[config.mk]
export PLATFORM = asap7
export DESIGN_NAME = stage_mm
export DESIGN_NICKNAME = d
export VERILOG_FILES = /design/src/rtl/stage_mm_pkg.sv /design/src/rtl/mm_lane_align.sv /design/src/rtl/stage_mm.sv
export SDC_FILE = /design/constraint.sdc
export NUM_CORES = 1
export LEC_CHECK = 0
export ABC_AREA = 0
export BUFFER_PORTS_ARGS = -buffer_cell BUFx2_ASAP7_75t_R
export CAP_MARGIN = 20
export CORE_UTILIZATION = 37
export CORNER = BC
export DETAILED_ROUTE_END_ITERATION = 7
export PLACE_DENSITY = 0.76
export SLEW_MARGIN = 20
export SYNTH_ARGS = -nofsm -noshare
export SYNTH_HDL_FRONTEND = slang
export SYNTH_SLANG_ARGS = --single-unit
[constraint.sdc]
# times in ps, capacitances in fF
create_clock -name clk -period 939 [get_ports clk]
set_clock_uncertainty 20 [all_clocks]
set_input_delay 281.7 -clock clk [delete_from_list [all_inputs] [get_ports clk]]
set_output_delay 281.7 -clock clk [all_outputs]
set_load 0.5 [all_outputs]
[src/rtl/stage_mm_pkg.sv]
// rtl/stage_mm_pkg.sv - memory opcodes, access-size and extension encodings for stage_mm
package stage_mm_pkg;

  localparam logic [5:0] OP_LB  = 6'h20;
  localparam logic [5:0] OP_LH  = 6'h21;
  localparam logic [5:0] OP_LW  = 6'h23;
  localparam logic [5:0] OP_LBU = 6'h24;
  localparam logic [5:0] OP_LHU = 6'h25;
  localparam logic [5:0] OP_SB  = 6'h28;
  localparam logic [5:0] OP_SH  = 6'h29;
  localparam logic [5:0] OP_SW  = 6'h2B;

  typedef enum logic [1:0] {
    SZ_BYTE = 2'd0,
    SZ_HALF = 2'd1,
    SZ_WORD = 2'd2
  } size_e;

  typedef enum logic {
    EXT_ZERO = 1'b0,
    EXT_SIGN = 1'b1
  } ext_e;

  typedef struct packed {
    logic  is_mem;
    logic  is_store;
    size_e size;
    ext_e  ext;
  } mem_op_t;

  function automatic mem_op_t decode_op(input logic [5:0] op);
    mem_op_t d;
    d.is_mem   = 1'b1;
    d.is_store = 1'b0;
    d.size     = SZ_WORD;
    d.ext      = EXT_ZERO;
    case (op)
      OP_LB:  begin d.size = SZ_BYTE; d.ext = EXT_SIGN; end
      OP_LH:  begin d.size = SZ_HALF; d.ext = EXT_SIGN; end
      OP_LW:  d.size = SZ_WORD;
      OP_LBU: d.size = SZ_BYTE;
      OP_LHU: d.size = SZ_HALF;
      OP_SB:  begin d.size = SZ_BYTE; d.is_store = 1'b1; end
      OP_SH:  begin d.size = SZ_HALF; d.is_store = 1'b1; end
      OP_SW:  d.is_store = 1'b1;
      default: d.is_mem = 1'b0;
    endcase
    return d;
  endfunction

  function automatic logic is_mem_op(input logic [5:0] op);
    mem_op_t d;
    d = decode_op(op);
    return d.is_mem;
  endfunction

endpackage

[src/rtl/mm_lane_align.sv]
// rtl/mm_lane_align.sv - byte-lane steering: store enables/data and extended load data
module mm_lane_align
  import stage_mm_pkg::*;
(
  input  size_e       size,
  input  ext_e        ext,
  input  logic [1:0]  ofs,
  input  logic [31:0] store_data,
  input  logic [31:0] rdata,
  output logic [3:0]  be,
  output logic [31:0] wdata,
  output logic [31:0] load_data
);

  logic [7:0]  byte_lane;
  logic [15:0] half_lane;

  always_comb begin
    case (ofs)
      2'd0:    byte_lane = rdata[7:0];
      2'd1:    byte_lane = rdata[15:8];
      2'd2:    byte_lane = rdata[23:16];
      default: byte_lane = rdata[31:24];
    endcase
    // misaligned halves fall back to the half selected by ofs[1]
    half_lane = ofs[1] ? rdata[31:16] : rdata[15:0];
  end

  always_comb begin
    be        = 4'b1111;
    wdata     = store_data;
    load_data = rdata;
    case (size)
      SZ_BYTE: begin
        be        = 4'b0001 << ofs;
        wdata     = {4{store_data[7:0]}};
        load_data = (ext == EXT_SIGN) ? {{24{byte_lane[7]}}, byte_lane} : {24'h0, byte_lane};
      end
      SZ_HALF: begin
        be        = ofs[1] ? 4'b1100 : 4'b0011;
        wdata     = {2{store_data[15:0]}};
        load_data = (ext == EXT_SIGN) ? {{16{half_lane[15]}}, half_lane} : {16'h0, half_lane};
      end
      default: begin
        be        = 4'b1111;
        wdata     = store_data;
        load_data = rdata;
      end
    endcase
  end

endmodule

[src/rtl/stage_mm.sv]
// rtl/stage_mm.sv - MEM pipeline stage with request/ready data port, stall and timeout abort
// Optional ALIGN_CHECK_EN: misaligned half/word accesses raise addrExc_M instead of a request.
module stage_mm
  import stage_mm_pkg::*;
#(
  parameter int ADDR_W  = 32,
  parameter int TIMEOUT = 64
) (
  input  logic              clk,
  input  logic              rst,
  input  logic              flush_M,
  input  logic              forwardRt_M,
  input  logic [31:0]       PCInc4_E,
  input  logic [31:0]       IR_E,
  input  logic [31:0]       AO_E,
  input  logic [31:0]       RT_E,
  input  logic [31:0]       WD3_W,
  output logic              mem_req,
  output logic              mem_we,
  output logic [3:0]        mem_be,
  output logic [ADDR_W-1:0] mem_addr,
  output logic [31:0]       mem_wdata,
  input  logic [31:0]       mem_rdata,
  input  logic              mem_ready,
  output logic [31:0]       PCInc4_M,
  output logic [31:0]       IR_M,
  output logic [31:0]       AO_M,
  output logic [31:0]       DR_M,
  output logic              valid_M,
  output logic              stall_M,
`ifdef ALIGN_CHECK_EN
  output logic              addrExc_M,
`endif
  output logic              busErr_M
);

  localparam logic [0:0] IDLE   = 1'b0;
  localparam logic [0:0] ACCESS = 1'b1;
  localparam int         CW     = $clog2(TIMEOUT);

  logic [0:0]    state;
  logic [CW-1:0] count;
  logic [31:0]   RT_M;
  mem_op_t       op_m;
  logic          active;
  logic          timeout;
  logic          misaligned;
  logic [31:0]   store_data;
  logic [31:0]   load_data;

  assign op_m = decode_op(IR_M[31:26]);

`ifdef ALIGN_CHECK_EN
  always_comb begin
    case (op_m.size)
      SZ_HALF: misaligned = AO_M[0];
      SZ_WORD: misaligned = |AO_M[1:0];
      default: misaligned = 1'b0;
    endcase
  end
  assign addrExc_M = (state == ACCESS) & misaligned;
`else
  assign misaligned = 1'b0;
`endif

  // a misaligned access under the alignment check sits in ACCESS for one cycle without requesting
  assign active     = (state == ACCESS) & ~misaligned;
  assign timeout    = active & (count == CW'(TIMEOUT - 1));
  assign stall_M    = active & ~mem_ready & ~timeout;
  assign valid_M    = ~stall_M;
  assign busErr_M   = timeout & ~mem_ready;
  assign mem_req    = active;
  assign mem_we     = active & op_m.is_store;
  assign mem_addr   = {AO_M[ADDR_W-1:2], 2'b00};
  assign store_data = forwardRt_M ? WD3_W : RT_M;
  assign DR_M       = (active & mem_ready & ~op_m.is_store) ? load_data : 32'h0;

  mm_lane_align u_lane_align (
    .size       (op_m.size),
    .ext        (op_m.ext),
    .ofs        (AO_M[1:0]),
    .store_data (store_data),
    .rdata      (mem_rdata),
    .be         (mem_be),
    .wdata      (mem_wdata),
    .load_data  (load_data)
  );

  always_ff @(posedge clk) begin
    if (rst || (flush_M && !stall_M)) begin
      PCInc4_M <= 32'h0;
      IR_M     <= 32'h0;
      AO_M     <= 32'h0;
      RT_M     <= 32'h0;
    end else if (!stall_M) begin
      PCInc4_M <= PCInc4_E;
      IR_M     <= IR_E;
      AO_M     <= AO_E;
      RT_M     <= RT_E;
    end
  end

  // state follows whatever instruction the stage register captures on this edge
  always_ff @(posedge clk) begin
    if (rst) begin
      state <= IDLE;
      count <= '0;
    end else if (stall_M) begin
      count <= count + CW'(1);
    end else begin
      state <= (is_mem_op(IR_E[31:26]) && !flush_M) ? ACCESS : IDLE;
      count <= '0;
    end
  end

endmodule

# Word level (Yosys, flattened, before mapping)
# Cells that the tools add are included.
[word_totals]
ff_bits = 135
inputBits = 197
out_inout_bits = 201
elab_cells = 68
[op_classes]
n_addsub = 1
n_eq_ne = 19
shift = 1
muxes = 17
bitwise_logic = 11
n_reduce_logical = 13
[op_table]
columns = ["operator", "n"]
rows = [
  ["32-bit two-way mux", 4],
  ["32-bit one-hot mux with 2 select lines", 2],
  ["6-bit equality test, second input constant", 16],
  ["8-bit one-hot mux with 3 select lines", 1],
  ["16-bit two-way mux", 1],
  ["3-bit OR reduction", 3],
  ["4-bit one-hot mux with 2 select lines", 1],
  ["8-bit OR reduction", 1],
  ["1-bit AND", 7],
  ["6-bit by 1-bit adder with 6-bit output, second input constant", 1],
  ["1-bit two-way mux", 6],
  ["2-bit by 1-bit equality test with 1-bit output, second input constant", 2],
  ["2-bit logical NOT", 2],
  ["4-bit two-way mux", 1],
  ["1-bit NOT", 4],
  ["2-bit one-hot mux with 2 select lines", 1],
  ["2-bit OR reduction", 2],
  ["1-bit by 2-bit << shifter with 4-bit output, first input constant", 1],
  ["2-bit equality test, second input constant", 1],
  ["1-bit logical AND", 2],
  ["1-bit logical NOT", 2],
  ["1-bit logical OR", 1],
]

# Logic depth before layout (Yosys ltp)
# Gate-level depths: netlist of the first run.
[depth]
word_depth = 8
ltp_mapped = 8
depth_no_buf = 5

# Hierarchy
# From an unflattened synthesis of the first run, not the netlist that was laid out.
[hier_totals]
cells_unflattened = 1200
area_unflattened_um2 = 136.746
[by_module_without_submodules]
columns = ["module", "n_inst", "cells_per_inst", "area_each_um2", "seq_area_each_um2"]
rows = [
  ["stage_mm", 1, 1023, 118.360, 39.366],
  ["mm_lane_align", 1, 177, 18.385, 0.000],
]

# Worst setup path after synthesis of the first run
# Ideal clock, no wire load.
[synth_path]
kind = "in2out"
start = "input mem_rdata[15]"
end = "output DR_M[20]"
arrival_time_ps = 402.4
required_time_ps = 637.3
slack_ps = 234.9
stages = 6
cell_sequence = "AND2x2 > AO211x2 > OA211x2 > OA21x2 > BUFx2 > OA21x2"
[synth_between]
elab_chain_cells = 4
[synth_rtl]
columns = ["item", "line_no", "source"]
rows = [
  ["from (decl)", "stage_mm.sv:23", "input logic [31:0] mem_rdata,"],
  ["8-bit one-hot mux with 3 select lines or 16-bit two-way mux (tied branches)", "mm_lane_align.sv:19, mm_lane_align.sv:26", ""],
  ["32-bit two-way mux (on tied branches)", "mm_lane_align.sv:37, mm_lane_align.sv:42", ""],
  ["32-bit one-hot mux with 2 select lines (*)", "mm_lane_align.sv:33", "case (size)"],
  ["32-bit two-way mux (*)", "stage_mm.sv:76", "assign DR_M = (active & mem_ready & ~op_m.is_store) ? load_data : 32'h0;"],
  ["to (decl)", "stage_mm.sv:28", "output logic [31:0] DR_M,"],
]
# Every way passes the cells marked *; elsewhere a longest branch is shown, timed or not.

# Worst setup path after layout of the first run
[layout_path]
start = "input forwardRt_M"
end = "output mem_wdata[31]"
[layout_between]
elab_chain_cells = 2
[layout_rtl]
columns = ["item", "line_no", "source"]
rows = [
  ["from (decl)", "stage_mm.sv:12", "input logic forwardRt_M,"],
  ["32-bit two-way mux", "stage_mm.sv:75", "assign store_data = forwardRt_M ? WD3_W : RT_M;"],
  ["32-bit one-hot mux with 2 select lines", "mm_lane_align.sv:33", ""],
  ["to (decl)", "stage_mm.sv:22", "output logic [31:0] mem_wdata,"],
]
# Every way passes these cells.

==> flow_summary.rst, run 1 <==
.. list-table::
   :header-rows: 1

   * - Metric
     - Value
   * - Post-synthesis sequential area ratio
     - 0.380
   * - Required time at the endpoint of the critical path
     - 637 ps
   * - Num CTS Buffers
     - 17
   * - Initial Utilization
     - 0.377
   * - Share of post-route cells with drive strength above 1
     - 0.645
   * - Layout Cells excl Fill
     - 1,316
   * - Fillers
     - 1,479
   * - Detail-routed net length per standard cell
     - 2.23 microns
   * - IR Drop Worst-Case VDD
     - 1.98 mV
   * - Static leakage
     - 93.1 nW
   * - Flip-flop and latch count after synthesis
     - 135
   * - Number of warnings issued by yosys
     - 1
   * - Maximum clock path buffer count
     - 2
   * - Final setup violation count
     - 0
   * - Crit Path Class
     - primary input to primary output
   * - Net count reported at finish
     - 1,378
   * - Top cell types by occurrence after synthesis
     - 148 x OA211x2_ASAP7_75t_R, 135 x DFFHQNx1_ASAP7_75t_R, 109 x INVx1_ASAP7_75t_R
   * - Netlist area before placement
     - 104 sq um
   * - Cells after Synth
     - 860
   * - First-pass GRT wire length
     - 4380 microns
   * - Die footprint
     - 351 sq um
   * - Via count of the first global-routing pass
     - 8,567
   * - Sum Neg Setup Slack
     - 0 ps
   * - Transition time at the pin with the least slew margin
     - 224 ps
   * - Remaining Overflow, GRT
     - 0
   * - Maximum number of pins on one net before global-route repair
     - 78
   * - Synth Flop Type
     - DFFHQNx1_ASAP7_75t_R
   * - Data arrival time of the worst path
     - 485 ps
   * - Cell types occupying the most area after synthesis
     - DFFHQNx1_ASAP7_75t_R 38%, OA211x2_ASAP7_75t_R 17%, OR2x2_ASAP7_75t_R 8.5%
   * - Footprint of the multi-input gates
     - 51.7 sq um
   * - Unrepaired setup endpoints after global routing
     - false
   * - Via-to-Cell Ratio
     - 6.89
   * - Smallest hold slack
     - 26.9 ps
   * - Run status
     - finished, final reports clean
   * - Crit end category
     - primary output
   * - Clock-pin slew on the worst setup and hold paths
     - 12 ps
   * - Yosys top cell area share
     - 0.380
   * - Clock tree from TritonCTS
     - built
   * - Placed wire-length estimate
     - 2230 microns
   * - Routability cong.
     - 0.583
   * - Io pins
     - 398
   * - Max-capacitance violation count
     - 0
   * - Sequential standard cell area
     - 39.4 sq um
   * - Core outline area
     - 275 sq um
   * - Slew HR
     - 0.301
   * - Number of nets with antenna violations after detailed routing
     - 0
   * - Number of port buffers
     - 395
   * - Mean cell area of the mapped netlist
     - 0.120 sq um
   * - # hold bufs at CTS
     - 0
   * - Cell Rows
     - 61
   * - Post-synth ARST share
     - 0
   * - Total DRC errors in the routed layout
     - 0
   * - Worst hold path type
     - flip-flop to flip-flop
   * - Post-synthesis to final-layout area growth
     - 31.7%
   * - Maximum fanout encountered on the critical timing path
     - 64
   * - First-iteration detailed-routing DRC count
     - 262
   * - Worst-skew pair later-pin latency
     - 62 ps
   * - Antenna diode instance count
     - 0
   * - Post-CTS setup repair buffer count
     - 0
   * - Tcrit/Tclk final
     - 0.838
   * - Total Routing Usage GR
     - 0.0983
   * - Iteration count of the initial detailed-routing pass
     - 6
   * - Via count
     - 9,061
   * - Setup crit start kind
     - primary input
   * - Library cell with the largest summed area after synthesis
     - DFFHQNx1_ASAP7_75t_R
   * - Final Max Tran Viols
     - 0
   * - Max Fclk
     - 1.27 GHz
   * - Most common cell in the netlist
     - OA211x2_ASAP7_75t_R
   * - Min cycle time layout
     - 787 ps
   * - Number of hold violations in the final report
     - 0
   * - Die height
     - 18.7 microns
   * - Total power
     - 0.604 mW
   * - Wire length reported by the detailed router
     - 2940 microns
   * - Number of cells in the design after placement
     - 1,284
   * - Resized cells post-CTS
     - 0
   * - Post-synthesis cell type count
     - 29
   * - Number of levels in the clock H-tree
     - 4
   * - Width of the die
     - 18.7 microns
   * - Power density normalized to cell area
     - 4430 nW/um^2
   * - Cell at the root of the clock tree
     - BUFx4_ASAP7_75t_R
   * - Sink Count
     - 135
cell families (layout without fill, tap and decap cells):
family	Yosys count	in the layout	synth area share
flip-flops	135	135	0.380
buffers and inverters	209	542	0.120
AND/OR/NAND/NOR	249	249	0.212
AO/OA/AOI/OAI	265	265	0.285
XOR/XNOR	1	1	0.00155
other	1	2	0.000422
layer usage:
metal | vias up | GRT usage | wire (microns)
M1 | 3489 | - | -
M2 | 4640 | 0.208 | 1050
M3 | 694 | 0.168 | 1190
M4 | 236 | 0.0605 | 421
M5 | 2 | 0.0539 | 283
M6 | 0 | 0 | 0
M7 | - | 0 | 0
worst paths after layout:
kind / startpoint / endpoint / slack, ps / cells past startpoint
worst max-delay path: forwardRt_M / mem_wdata[31] / 152 / 7
worst min-delay path: count[4] / count[4] / 27 / 2
worst max register to register: count[0] / AO_M[4] / 484 / 7
worst min register to register: count[4] / count[4] / 27 / 2
worst max-delay path, cell delays in order:
cell and delay, ps:
BUFx2_ASAP7_75t_R 73, NOR2x1_ASAP7_75t_R 22, AO21x1_ASAP7_75t_R 24, NOR2x1_ASAP7_75t_R 8, AO21x1_ASAP7_75t_R 16, AOI21x1_ASAP7_75t_R 7
BUFx2_ASAP7_75t_R 20
sequential cells by signal (all words and copies together), names as in the netlist:
name and flops:
PCInc4_M 32, RT_M 32, IR_M 32, count 6, AO_M 32, state 1
area by class of cell:
class	count	share of cell area
sequential	135	0.289
tie	2	0.000641
inverter	110	0.0355
clock buffer	21	0.0360
timing repair buffer	400	0.215
multi-input combinational	515	0.379
clock inverter	11	0.0186
tap	122	0.0261
power breakdown:
group / switching [mW] / internal, mW
registers: 0.00521 / 0.226
logic: 0.0382 / 0.0612
clock network: 0.111 / 0.161
total: 0.155 / 0.449
placed cells by master, fill, tap and decap left out, types with 18 or more instances in the layout:
cell type             instances
OA21x2_ASAP7_75t_R           48
OA211x2_ASAP7_75t_R         148
NAND2x1_ASAP7_75t_R          70
AND2x2_ASAP7_75t_R           38
AOI21x1_ASAP7_75t_R          18
DFFHQNx1_ASAP7_75t_R        135
AO21x1_ASAP7_75t_R           33
NOR2x1_ASAP7_75t_R           23
BUFx2_ASAP7_75t_R           395
INVx1_ASAP7_75t_R           109
OR2x2_ASAP7_75t_R           101
per-stage QoR:
stage	cell area [sq um]	util	setup WS [ps]
6_report	136	0.496	152
5_1_grt	136	0.496	150
4_1_cts	136	0.496	166
3_5_place_dp	129	0.469	166
3_3_place_gp	129	0.468	170
2_1_floorplan	104	-	235
Note: power is estimated with default switching activity, not from simulation.
==> inputs of run 2 (changes only) <==
- clock period: 939 -> 780 ps (I/O delays scaled with it)
==> run 2 against run 1 <==
Compared with the run above:
- design area fell by 0.82%
- worst setup slack got worse by 44 ps
- combinational power rose by 20%
- via count fell by 0.52%
- routed wire length fell by 0.31%
- largest power group unchanged
==> flow_summary.rst, run 2 (same netlist as run 1, synthesis figures left out) <==
.. list-table::
   :header-rows: 1

   * - Metric
     - Value
   * - Worst-skew pair later-pin latency
     - 61 ps (was 62 ps)
   * - Unrepaired setup endpoints after global routing
     - false (unchanged)
   * - Clock-pin slew on the worst setup and hold paths
     - 13 ps (was 12 ps)
   * - Cell at the root of the clock tree
     - BUFx4_ASAP7_75t_R (unchanged)
   * - Via count of the first global-routing pass
     - 8,697 (was 8,567)
   * - Min setup slack post-route
     - 108 ps (was 152 ps)
   * - Post-CTS setup repair buffer count
     - 0 (unchanged)
   * - Switching power
     - 0.181 mW (was 0.155 mW)
   * - Number of hold violations in the final report
     - 0 (unchanged)
   * - Final Max Tran Viols
     - 0 (unchanged)
   * - Data arrival time of the worst path
     - 418 ps (was 485 ps)
   * - Net switching share of the total power
     - 0.254 (was 0.257)
   * - Most common cell type on the critical path
     - BUFx2_ASAP7_75t_R
   * - Relative contribution of sequential cells to total power
     - 0.392 (was 0.384)
   * - Worst hold path type
     - flip-flop to flip-flop (unchanged)
   * - Maximum clock path buffer count
     - 2 (unchanged)
   * - Slew HR
     - 0.368 (was 0.301)
   * - Internal Power
     - 0.531 mW (was 0.449 mW)
   * - Total DRC errors in the routed layout
     - 0 (unchanged)
   * - Final setup violation count
     - 0 (unchanged)
   * - Number of levels in the clock H-tree
     - 4 (unchanged)
   * - Core outline area
     - 275 sq um (unchanged)
   * - Width of the die
     - 18.7 microns (unchanged)
   * - Routability cong.
     - 0.575 (was 0.583)
   * - Cell at the slowest stage of the critical path
     - BUFx2_ASAP7_75t_R (unchanged)
   * - Io pins
     - 398 (unchanged)
   * - Via count
     - 9,014 (was 9,061)
   * - Pre-CTS worst setup slack
     - 120 ps (was 166 ps)
   * - Required time at the endpoint of the critical path
     - 526 ps (was 637 ps)
   * - Antenna diode instance count
     - 0 (unchanged)
   * - Remaining Overflow, GRT
     - 0 (unchanged)
   * - Share of post-route cells with drive strength above 1
     - 0.645 (unchanged)
   * - Global-route M4 utilization
     - 0.0621 (was 0.0605)
   * - Commonest cells after routing, fill and taps aside
     - 396 x BUFx2_ASAP7_75t_R, 148 x OA211x2_ASAP7_75t_R, 135 x DFFHQNx1_ASAP7_75t_R (was 395 x BUFx2_ASAP7_75t_R, 148 x OA211x2_ASAP7_75t_R, 135 x DFFHQNx1_ASAP7_75t_R)
   * - Net count reported at finish
     - 1,378 (unchanged)
   * - Most common cell after layout, fill and taps aside
     - BUFx2_ASAP7_75t_R (unchanged)
   * - Number of nets with antenna violations after detailed routing
     - 0 (unchanged)
   * - Resized cells post-CTS
     - 0 (unchanged)
   * - M3 Use GR
     - 0.173 (was 0.168)
   * - Min cycle time layout
     - 672 ps
   * - Detail-routed net length per standard cell
     - 2.23 microns (about the same)
   * - Static leakage
     - 92.8 nW (was 93.1 nW)
   * - Initial Utilization
     - 0.377 (unchanged)
   * - Transition time at the pin with the least slew margin
     - 202 ps (was 224 ps)
   * - Total power
     - 0.712 mW (was 0.604 mW)
   * - Max Fclk
     - 1.49 GHz
   * - Cell Rows
     - 61 (unchanged)
   * - Placed wire-length estimate
     - 2220 microns (was 2230 microns)
   * - IR Drop Worst-Case VDD
     - 2.16 mV (was 1.98 mV)
   * - Sum Neg Setup Slack
     - 0 ps (unchanged)
   * - Total Routing Usage GR
     - 0.0984 (was 0.0983)
   * - Maximum fanout encountered on the critical timing path
     - 38 (was 64)
   * - Post-synthesis to final-layout area growth
     - 30.6% (was 31.7%)
   * - Proportion of power drawn by the clock network
     - 0.441 (was 0.451)
   * - M2 GRT Util
     - 0.205 (was 0.208)
   * - Number of port buffers
     - 395 (unchanged)
   * - Setup crit start kind
     - primary input (unchanged)
   * - Crit end category
     - primary output (unchanged)
   * - Die height
     - 18.7 microns (unchanged)
   * - Iteration count of the initial detailed-routing pass
     - 4 (was 6)
   * - Tcrit/Tclk final
     - 0.861
   * - Sink Count
     - 135 (unchanged)
   * - # hold bufs at CTS
     - 0 (unchanged)
   * - Logic gate share of total power
     - 0.168 (was 0.165)
   * - Critical path, cell by cell
     - BUFx2, BUFx6f, NAND2x1, OA21x2, AO21x1, AOI21x1, BUFx2 (was BUFx2, NOR2x1, AO21x1, NOR2x1, AO21x1, AOI21x1, BUFx2)
   * - First-iteration detailed-routing DRC count
     - 359 (was 262)
   * - Maximum number of pins on one net before global-route repair
     - 129 (was 78)
   * - Biggest cell delay along the critical path
     - 40 ps (was 73 ps)
   * - Global-route layer with the greatest usage
     - M2 (unchanged)
   * - Die footprint
     - 351 sq um (unchanged)
   * - Wire length reported by the detailed router
     - 2930 microns (was 2940 microns)
   * - Run status
     - finished, final reports clean (unchanged)
   * - Max-capacitance violation count
     - 0 (unchanged)
   * - Num CTS Buffers
     - 17 (unchanged)
   * - Crit Path Class
     - primary input to primary output (unchanged)
   * - First-pass GRT wire length
     - 4410 microns (was 4380 microns)
   * - Power density normalized to cell area
     - 5260 nW/um^2 (was 4430 nW/um^2)
   * - Clock tree from TritonCTS
     - built (unchanged)
   * - Via-to-Cell Ratio
     - 6.85 (was 6.89)
-- run 2: cell types whose count changed in the layout (fill, tap and decap cells not counted), moves of 2 or more --
cell                      previous run  this run
BUFx12_ASAP7_75t_R                   2         0
BUFx6f_ASAP7_75t_R                   0         2
CKINVDCx5p33_ASAP7_75t_R             3         1
INVx3_ASAP7_75t_R                    2         4
INVx6_ASAP7_75t_R                    2         4
-- run 2: path summary, 6_finish.rpt --
check	depth (start not counted)	endpoint	start	slack (ps)
setup / recovery	7	mem_wdata[24]	forwardRt_M	108
hold / removal	2	count[4]	count[4]	26
setup reg to reg	6	RT_M[26]	count[0]	408
hold reg to reg	2	count[4]	count[4]	26
-- run 2: per-layer routing --
layer | share of wire | vias up | wire length [microns]
M1 | - | 3489 | -
M2 | 0.35 | 4590 | 1030
M3 | 0.41 | 692 | 1200
M4 | 0.15 | 243 | 428
M5 | 0.090 | 0 | 265
M6 | 0 | 0 | 0
M7 | 0 | - | 0
-- run 2: final cells by class --
type	count	area, sq um
tap	122	3.56
fill	1456	140
tie	2	0.0875
timing repair buffer	400	29.3
sequential	135	39.4
inverter	110	4.84
multi-input combinational	515	51.7
clock inverter	11	1.60
clock buffer	21	4.75
-- run 2: worst max-delay path: cells and delay by family --
| kind | cells | cell delay (ps) |
|---|---|---|
| compound gates | 3 | 49 |
| simple gates | 1 | 20 |
| buf+inv | 3 | 92 |
-- run 2: stage by stage --
stage                     hold slack [ps]  cell area [sq um]   util  std cells
after detailed placement             25.4                129  0.469       1284
final                                25.6                135  0.492       1316
after floorplan                      23.7                104      -        861
after global routing                 27.1                135  0.492       1316
after CTS                            25.7                135  0.492       1316
after global placement               25.2                129  0.469       1284
-- run 2: power by group through the flow --
stage	sequential [mW]	combinational [mW]	clock, mW
after floorplan	0.285	0.0751	0
after global placement	0.287	0.118	0
final	0.279	0.119	0.314
after CTS	0.279	0.120	0.318
after detailed placement	0.287	0.119	0
after global routing	0.279	0.125	0.327
==> inputs of run 3 (changes only) <==
- PLACE_DENSITY: 0.76 -> 0.72
- SYNTH_HIERARCHICAL: not set -> 1
- SYNTH_MINIMUM_KEEP_SIZE: not set -> 0
==> run 3 against run 2 <==
Compared with the run above:
- clock power grew 3%
- critical path depth grew 1
- design area grew 21%
- global-route usage grew 0.49 points
==> flow_summary.rst, run 3 <==
.. list-table::
   :header-rows: 1

   * - Metric
     - Value
   * - Power density normalized to cell area
     - 4480 nW/um^2 (was 5260 nW/um^2)
   * - # hold bufs at CTS
     - 0 (unchanged)
   * - Fillers
     - 1,865 (was 1,456)
   * - Final setup violation count
     - 0 (unchanged)
   * - First-pass GRT wire length
     - 6080 microns (was 4410 microns)
   * - Total power
     - 0.732 mW (was 0.712 mW)
   * - Number of levels in the clock H-tree
     - 4 (unchanged)
   * - Critical path, cell by cell
     - BUFx2, BUFx6f, NOR2x1, AO21x1, AND2x2, AO21x1, AO21x1, BUFx2 (was BUFx2, BUFx6f, NAND2x1, OA21x2, AO21x1, AOI21x1, BUFx2)
   * - Cell Rows
     - 70 (was 61)
   * - Library cell with the largest summed area after synthesis
     - DFFHQNx1_ASAP7_75t_R (unchanged)
   * - Tcrit/Tclk final
     - 0.846 (was 0.861)
   * - Net count reported at finish
     - 1,650 (was 1,378)
   * - Pre-CTS worst setup slack
     - 121 ps (was 120 ps)
   * - Max Fclk
     - 1.52 GHz (was 1.49 GHz)
   * - Min cycle time layout
     - 660 ps (was 672 ps)
   * - Antenna diode instance count
     - 0 (unchanged)
   * - Total length of routed M4 wires
     - 513 microns (was 428 microns)
   * - Maximum clock path buffer count
     - 2 (unchanged)
   * - Crit Path Class
     - primary input to primary output (unchanged)
   * - Post-synthesis sequential area ratio
     - 0.288 (was 0.380)
   * - Clock tree from TritonCTS
     - built (unchanged)
   * - Maximum number of pins on one net before global-route repair
     - 131 (was 129)
   * - Num CTS Buffers
     - 17 (unchanged)
   * - Cell types occupying the most area after synthesis
     - DFFHQNx1_ASAP7_75t_R 29%, OA211x2_ASAP7_75t_R 14%, NOR2x1_ASAP7_75t_R 10% (was DFFHQNx1_ASAP7_75t_R 38%, OA211x2_ASAP7_75t_R 17%, OR2x2_ASAP7_75t_R 8.5%)
   * - Biggest cell delay along the critical path
     - 37 ps (was 40 ps)
   * - Cell at the root of the clock tree
     - BUFx4_ASAP7_75t_R (unchanged)
   * - Required time at the endpoint of the critical path
     - 526 ps (about the same)
   * - Worst hold path type
     - flip-flop to flip-flop (unchanged)
   * - Share of the core filled with cells in the final layout
     - 0.451 (was 0.492)
   * - Number of hold violations in the final report
     - 0 (unchanged)
   * - Die footprint
     - 450 sq um (was 351 sq um)
   * - Post-synth ARST share
     - 0 (unchanged)
   * - Total DRC errors in the routed layout
     - 0 (unchanged)
   * - Iteration count of the initial detailed-routing pass
     - 7 (was 4)
   * - Share of post-route cells with drive strength above 1
     - 0.544 (was 0.645)
   * - Yosys top cell area share
     - 0.288 (was 0.380)
   * - Transition time at the pin with the least slew margin
     - 287 ps (was 202 ps)
   * - Number of warnings issued by yosys
     - 33 (was 1)
   * - Sink Count
     - 135 (unchanged)
   * - Unrepaired setup endpoints after global routing
     - false (unchanged)
   * - Worst-skew pair later-pin latency
     - 62 ps (was 61 ps)
   * - Via count of the first global-routing pass
     - 10.9k (was 8,697)
   * - Setup crit start kind
     - primary input (unchanged)
   * - Routability cong.
     - 0.576 (was 0.575)
   * - Remaining Overflow, GRT
     - 0 (unchanged)
   * - Final Max Tran Viols
     - 0 (unchanged)
   * - Most common cell after layout, fill and taps aside
     - BUFx2_ASAP7_75t_R (unchanged)
   * - Placed wire-length estimate
     - 2730 microns (was 2220 microns)
   * - Wire length on M2
     - 1540 microns (was 1030 microns)
   * - Run status
     - finished, final reports clean (unchanged)
   * - Static leakage
     - 103 nW (was 92.8 nW)
   * - Wire length reported by the detailed router
     - 4030 microns (was 2930 microns)
   * - Crit end category
     - primary output (unchanged)
   * - Width of the die
     - 21.2 microns (was 18.7 microns)
   * - Most common cell type on the critical path
     - AO21x1_ASAP7_75t_R (was BUFx2_ASAP7_75t_R)
   * - Data arrival time of the worst path
     - 406 ps (was 418 ps)
   * - Netlist area before placement
     - 137 sq um (was 104 sq um)
   * - Number of port buffers
     - 395 (unchanged)
   * - Number of nets with antenna violations after detailed routing
     - 0 (unchanged)
   * - Die height
     - 21.2 microns (was 18.7 microns)
   * - Maximum fanout encountered on the critical timing path
     - 26 (was 38)
   * - Via count
     - 12.3k (was 9,014)
   * - Max-capacitance violation count
     - 0 (unchanged)
   * - Most common cell in the netlist
     - NOR2x1_ASAP7_75t_R (was OA211x2_ASAP7_75t_R)
   * - Mean cell area of the mapped netlist
     - 0.114 sq um (was 0.120 sq um)
   * - Cell at the slowest stage of the critical path
     - BUFx2_ASAP7_75t_R (unchanged)
   * - Via-to-Cell Ratio
     - 7.66 (was 6.85)
   * - Slew HR
     - 0.104 (was 0.368)
   * - Synth Flop Type
     - DFFHQNx1_ASAP7_75t_R (unchanged)
   * - Flip-flop and latch count after synthesis
     - 135 (unchanged)
   * - Total Routing Usage GR
     - 0.103 (was 0.0984)
   * - Post-synthesis to final-layout area growth
     - 19.5% (was 30.6%)
   * - Post-CTS setup repair buffer count
     - 0 (unchanged)
   * - Resized cells post-CTS
     - 0 (unchanged)
   * - IR Drop Worst-Case VDD
     - 1.65 mV (was 2.16 mV)
   * - Top cell types by occurrence after synthesis
     - 163 x NOR2x1_ASAP7_75t_R, 161 x OA211x2_ASAP7_75t_R, 151 x BUFx2_ASAP7_75t_R (was 148 x OA211x2_ASAP7_75t_R, 135 x DFFHQNx1_ASAP7_75t_R, 109 x INVx1_ASAP7_75t_R)
   * - Cells after Synth
     - 1,200 (was 860)
   * - Core outline area
     - 362 sq um (was 275 sq um)
   * - Initial Utilization
     - 0.377 (about the same)
   * - Post-synthesis cell type count
     - 38 (was 29)
   * - Io pins
     - 398 (unchanged)
   * - Clock-pin slew on the worst setup and hold paths
     - 11 ps (was 13 ps)
   * - First-iteration detailed-routing DRC count
     - 386 (was 359)
   * - Commonest cells after routing, fill and taps aside
     - 395 x BUFx2_ASAP7_75t_R, 162 x NOR2x1_ASAP7_75t_R, 161 x OA211x2_ASAP7_75t_R (was 396 x BUFx2_ASAP7_75t_R, 148 x OA211x2_ASAP7_75t_R, 135 x DFFHQNx1_ASAP7_75t_R)
   * - Detail-routed net length per standard cell
     - 2.51 microns (was 2.23 microns)
   * - Sum Neg Setup Slack
     - 0 ps (unchanged)
   * - Min setup slack post-route
     - 120 ps (was 108 ps)
   * - Amount of wire on M3 after detailed routing
     - 1760 microns (was 1200 microns)
[run 3: cell count changes in the layout (fill, tap and decap cells not counted), sizes merged, moves of 4 or more]
cell / change
AO221: +22
OA211: +13
NOR2: +141
INV: -9
OA22: +14
AND2: +7
OA21: -46
AO32: -4
AOI21: -17
AND3: +127
NAND2: -67
OR2: -98
AO21: +172
BUF: +14
[run 3: cell type report]
type,count,area (sq um),share of cell area
tap,140,4.08,0.0250
inverter,108,4.81,0.0294
multi-input combinational,782,78.5,0.480
timing repair buffer,407,30.5,0.186
sequential,135,39.4,0.241
clock buffer,28,5.95,0.0364
tie,2,0.0875,0.000535
clock inverter,2,0.146,0.000892
[run 3: critical path, delay by kind of cell]
kind                   cells  cell delay (ps)
buffers and inverters      3               85
AOI/OAI and AO/OA          3               49
and+or+nand+nor            2               25
[run 3: metal layers]
metal,vias up,part of all wire,global-route usage
M1,4638,-,-
M2,6322,0.38,0.242
M3,1104,0.44,0.184
M4,218,0.13,0.0441
M5,0,0.053,0.0392
M6,0,0,0
M7,-,0,0
[run 3: kinds of logic after synthesis]
group                     count (synthesis)  share of synthesized area
AOI/OAI and AO/OA                       420                      0.338
DFF                                     135                      0.288
buffers and inverters                   282                      0.138
and+or+nand+nor                         359                      0.233
other                                     1                   0.000320
xor gates and xnor gates                  3                    0.00352
[run 3: stage by stage]
stage | std cells | area [sq um] | hold slack [ps]
after global routing | 1604 | 163 | 28.5
after global placement | 1573 | 157 | 25.7
after floorplan | 1201 | 137 | 24.5
after detailed placement | 1573 | 157 | 26.8
after CTS | 1603 | 163 | 27.6
final | 1604 | 163 | 27.9
[run 3: path summary, 6_finish.rpt]
check | to | cells after the start | startpoint | slack, ps
worst min-delay path | count[4] | 2 | count[4] | 28
worst max register to register | RT_M[27] | 5 | count[0] | 393
worst min register to register | count[4] | 2 | count[4] | 28
worst max-delay path | mem_wdata[29] | 8 | forwardRt_M | 120
[run 3: report_power, final]
| group | internal [mW] | switching, mW |
|---|---|---|
| sequential | 0.272 | 0.00894 |
| clock | 0.215 | 0.108 |
| combinational | 0.0706 | 0.0573 |
| total | 0.558 | 0.174 |
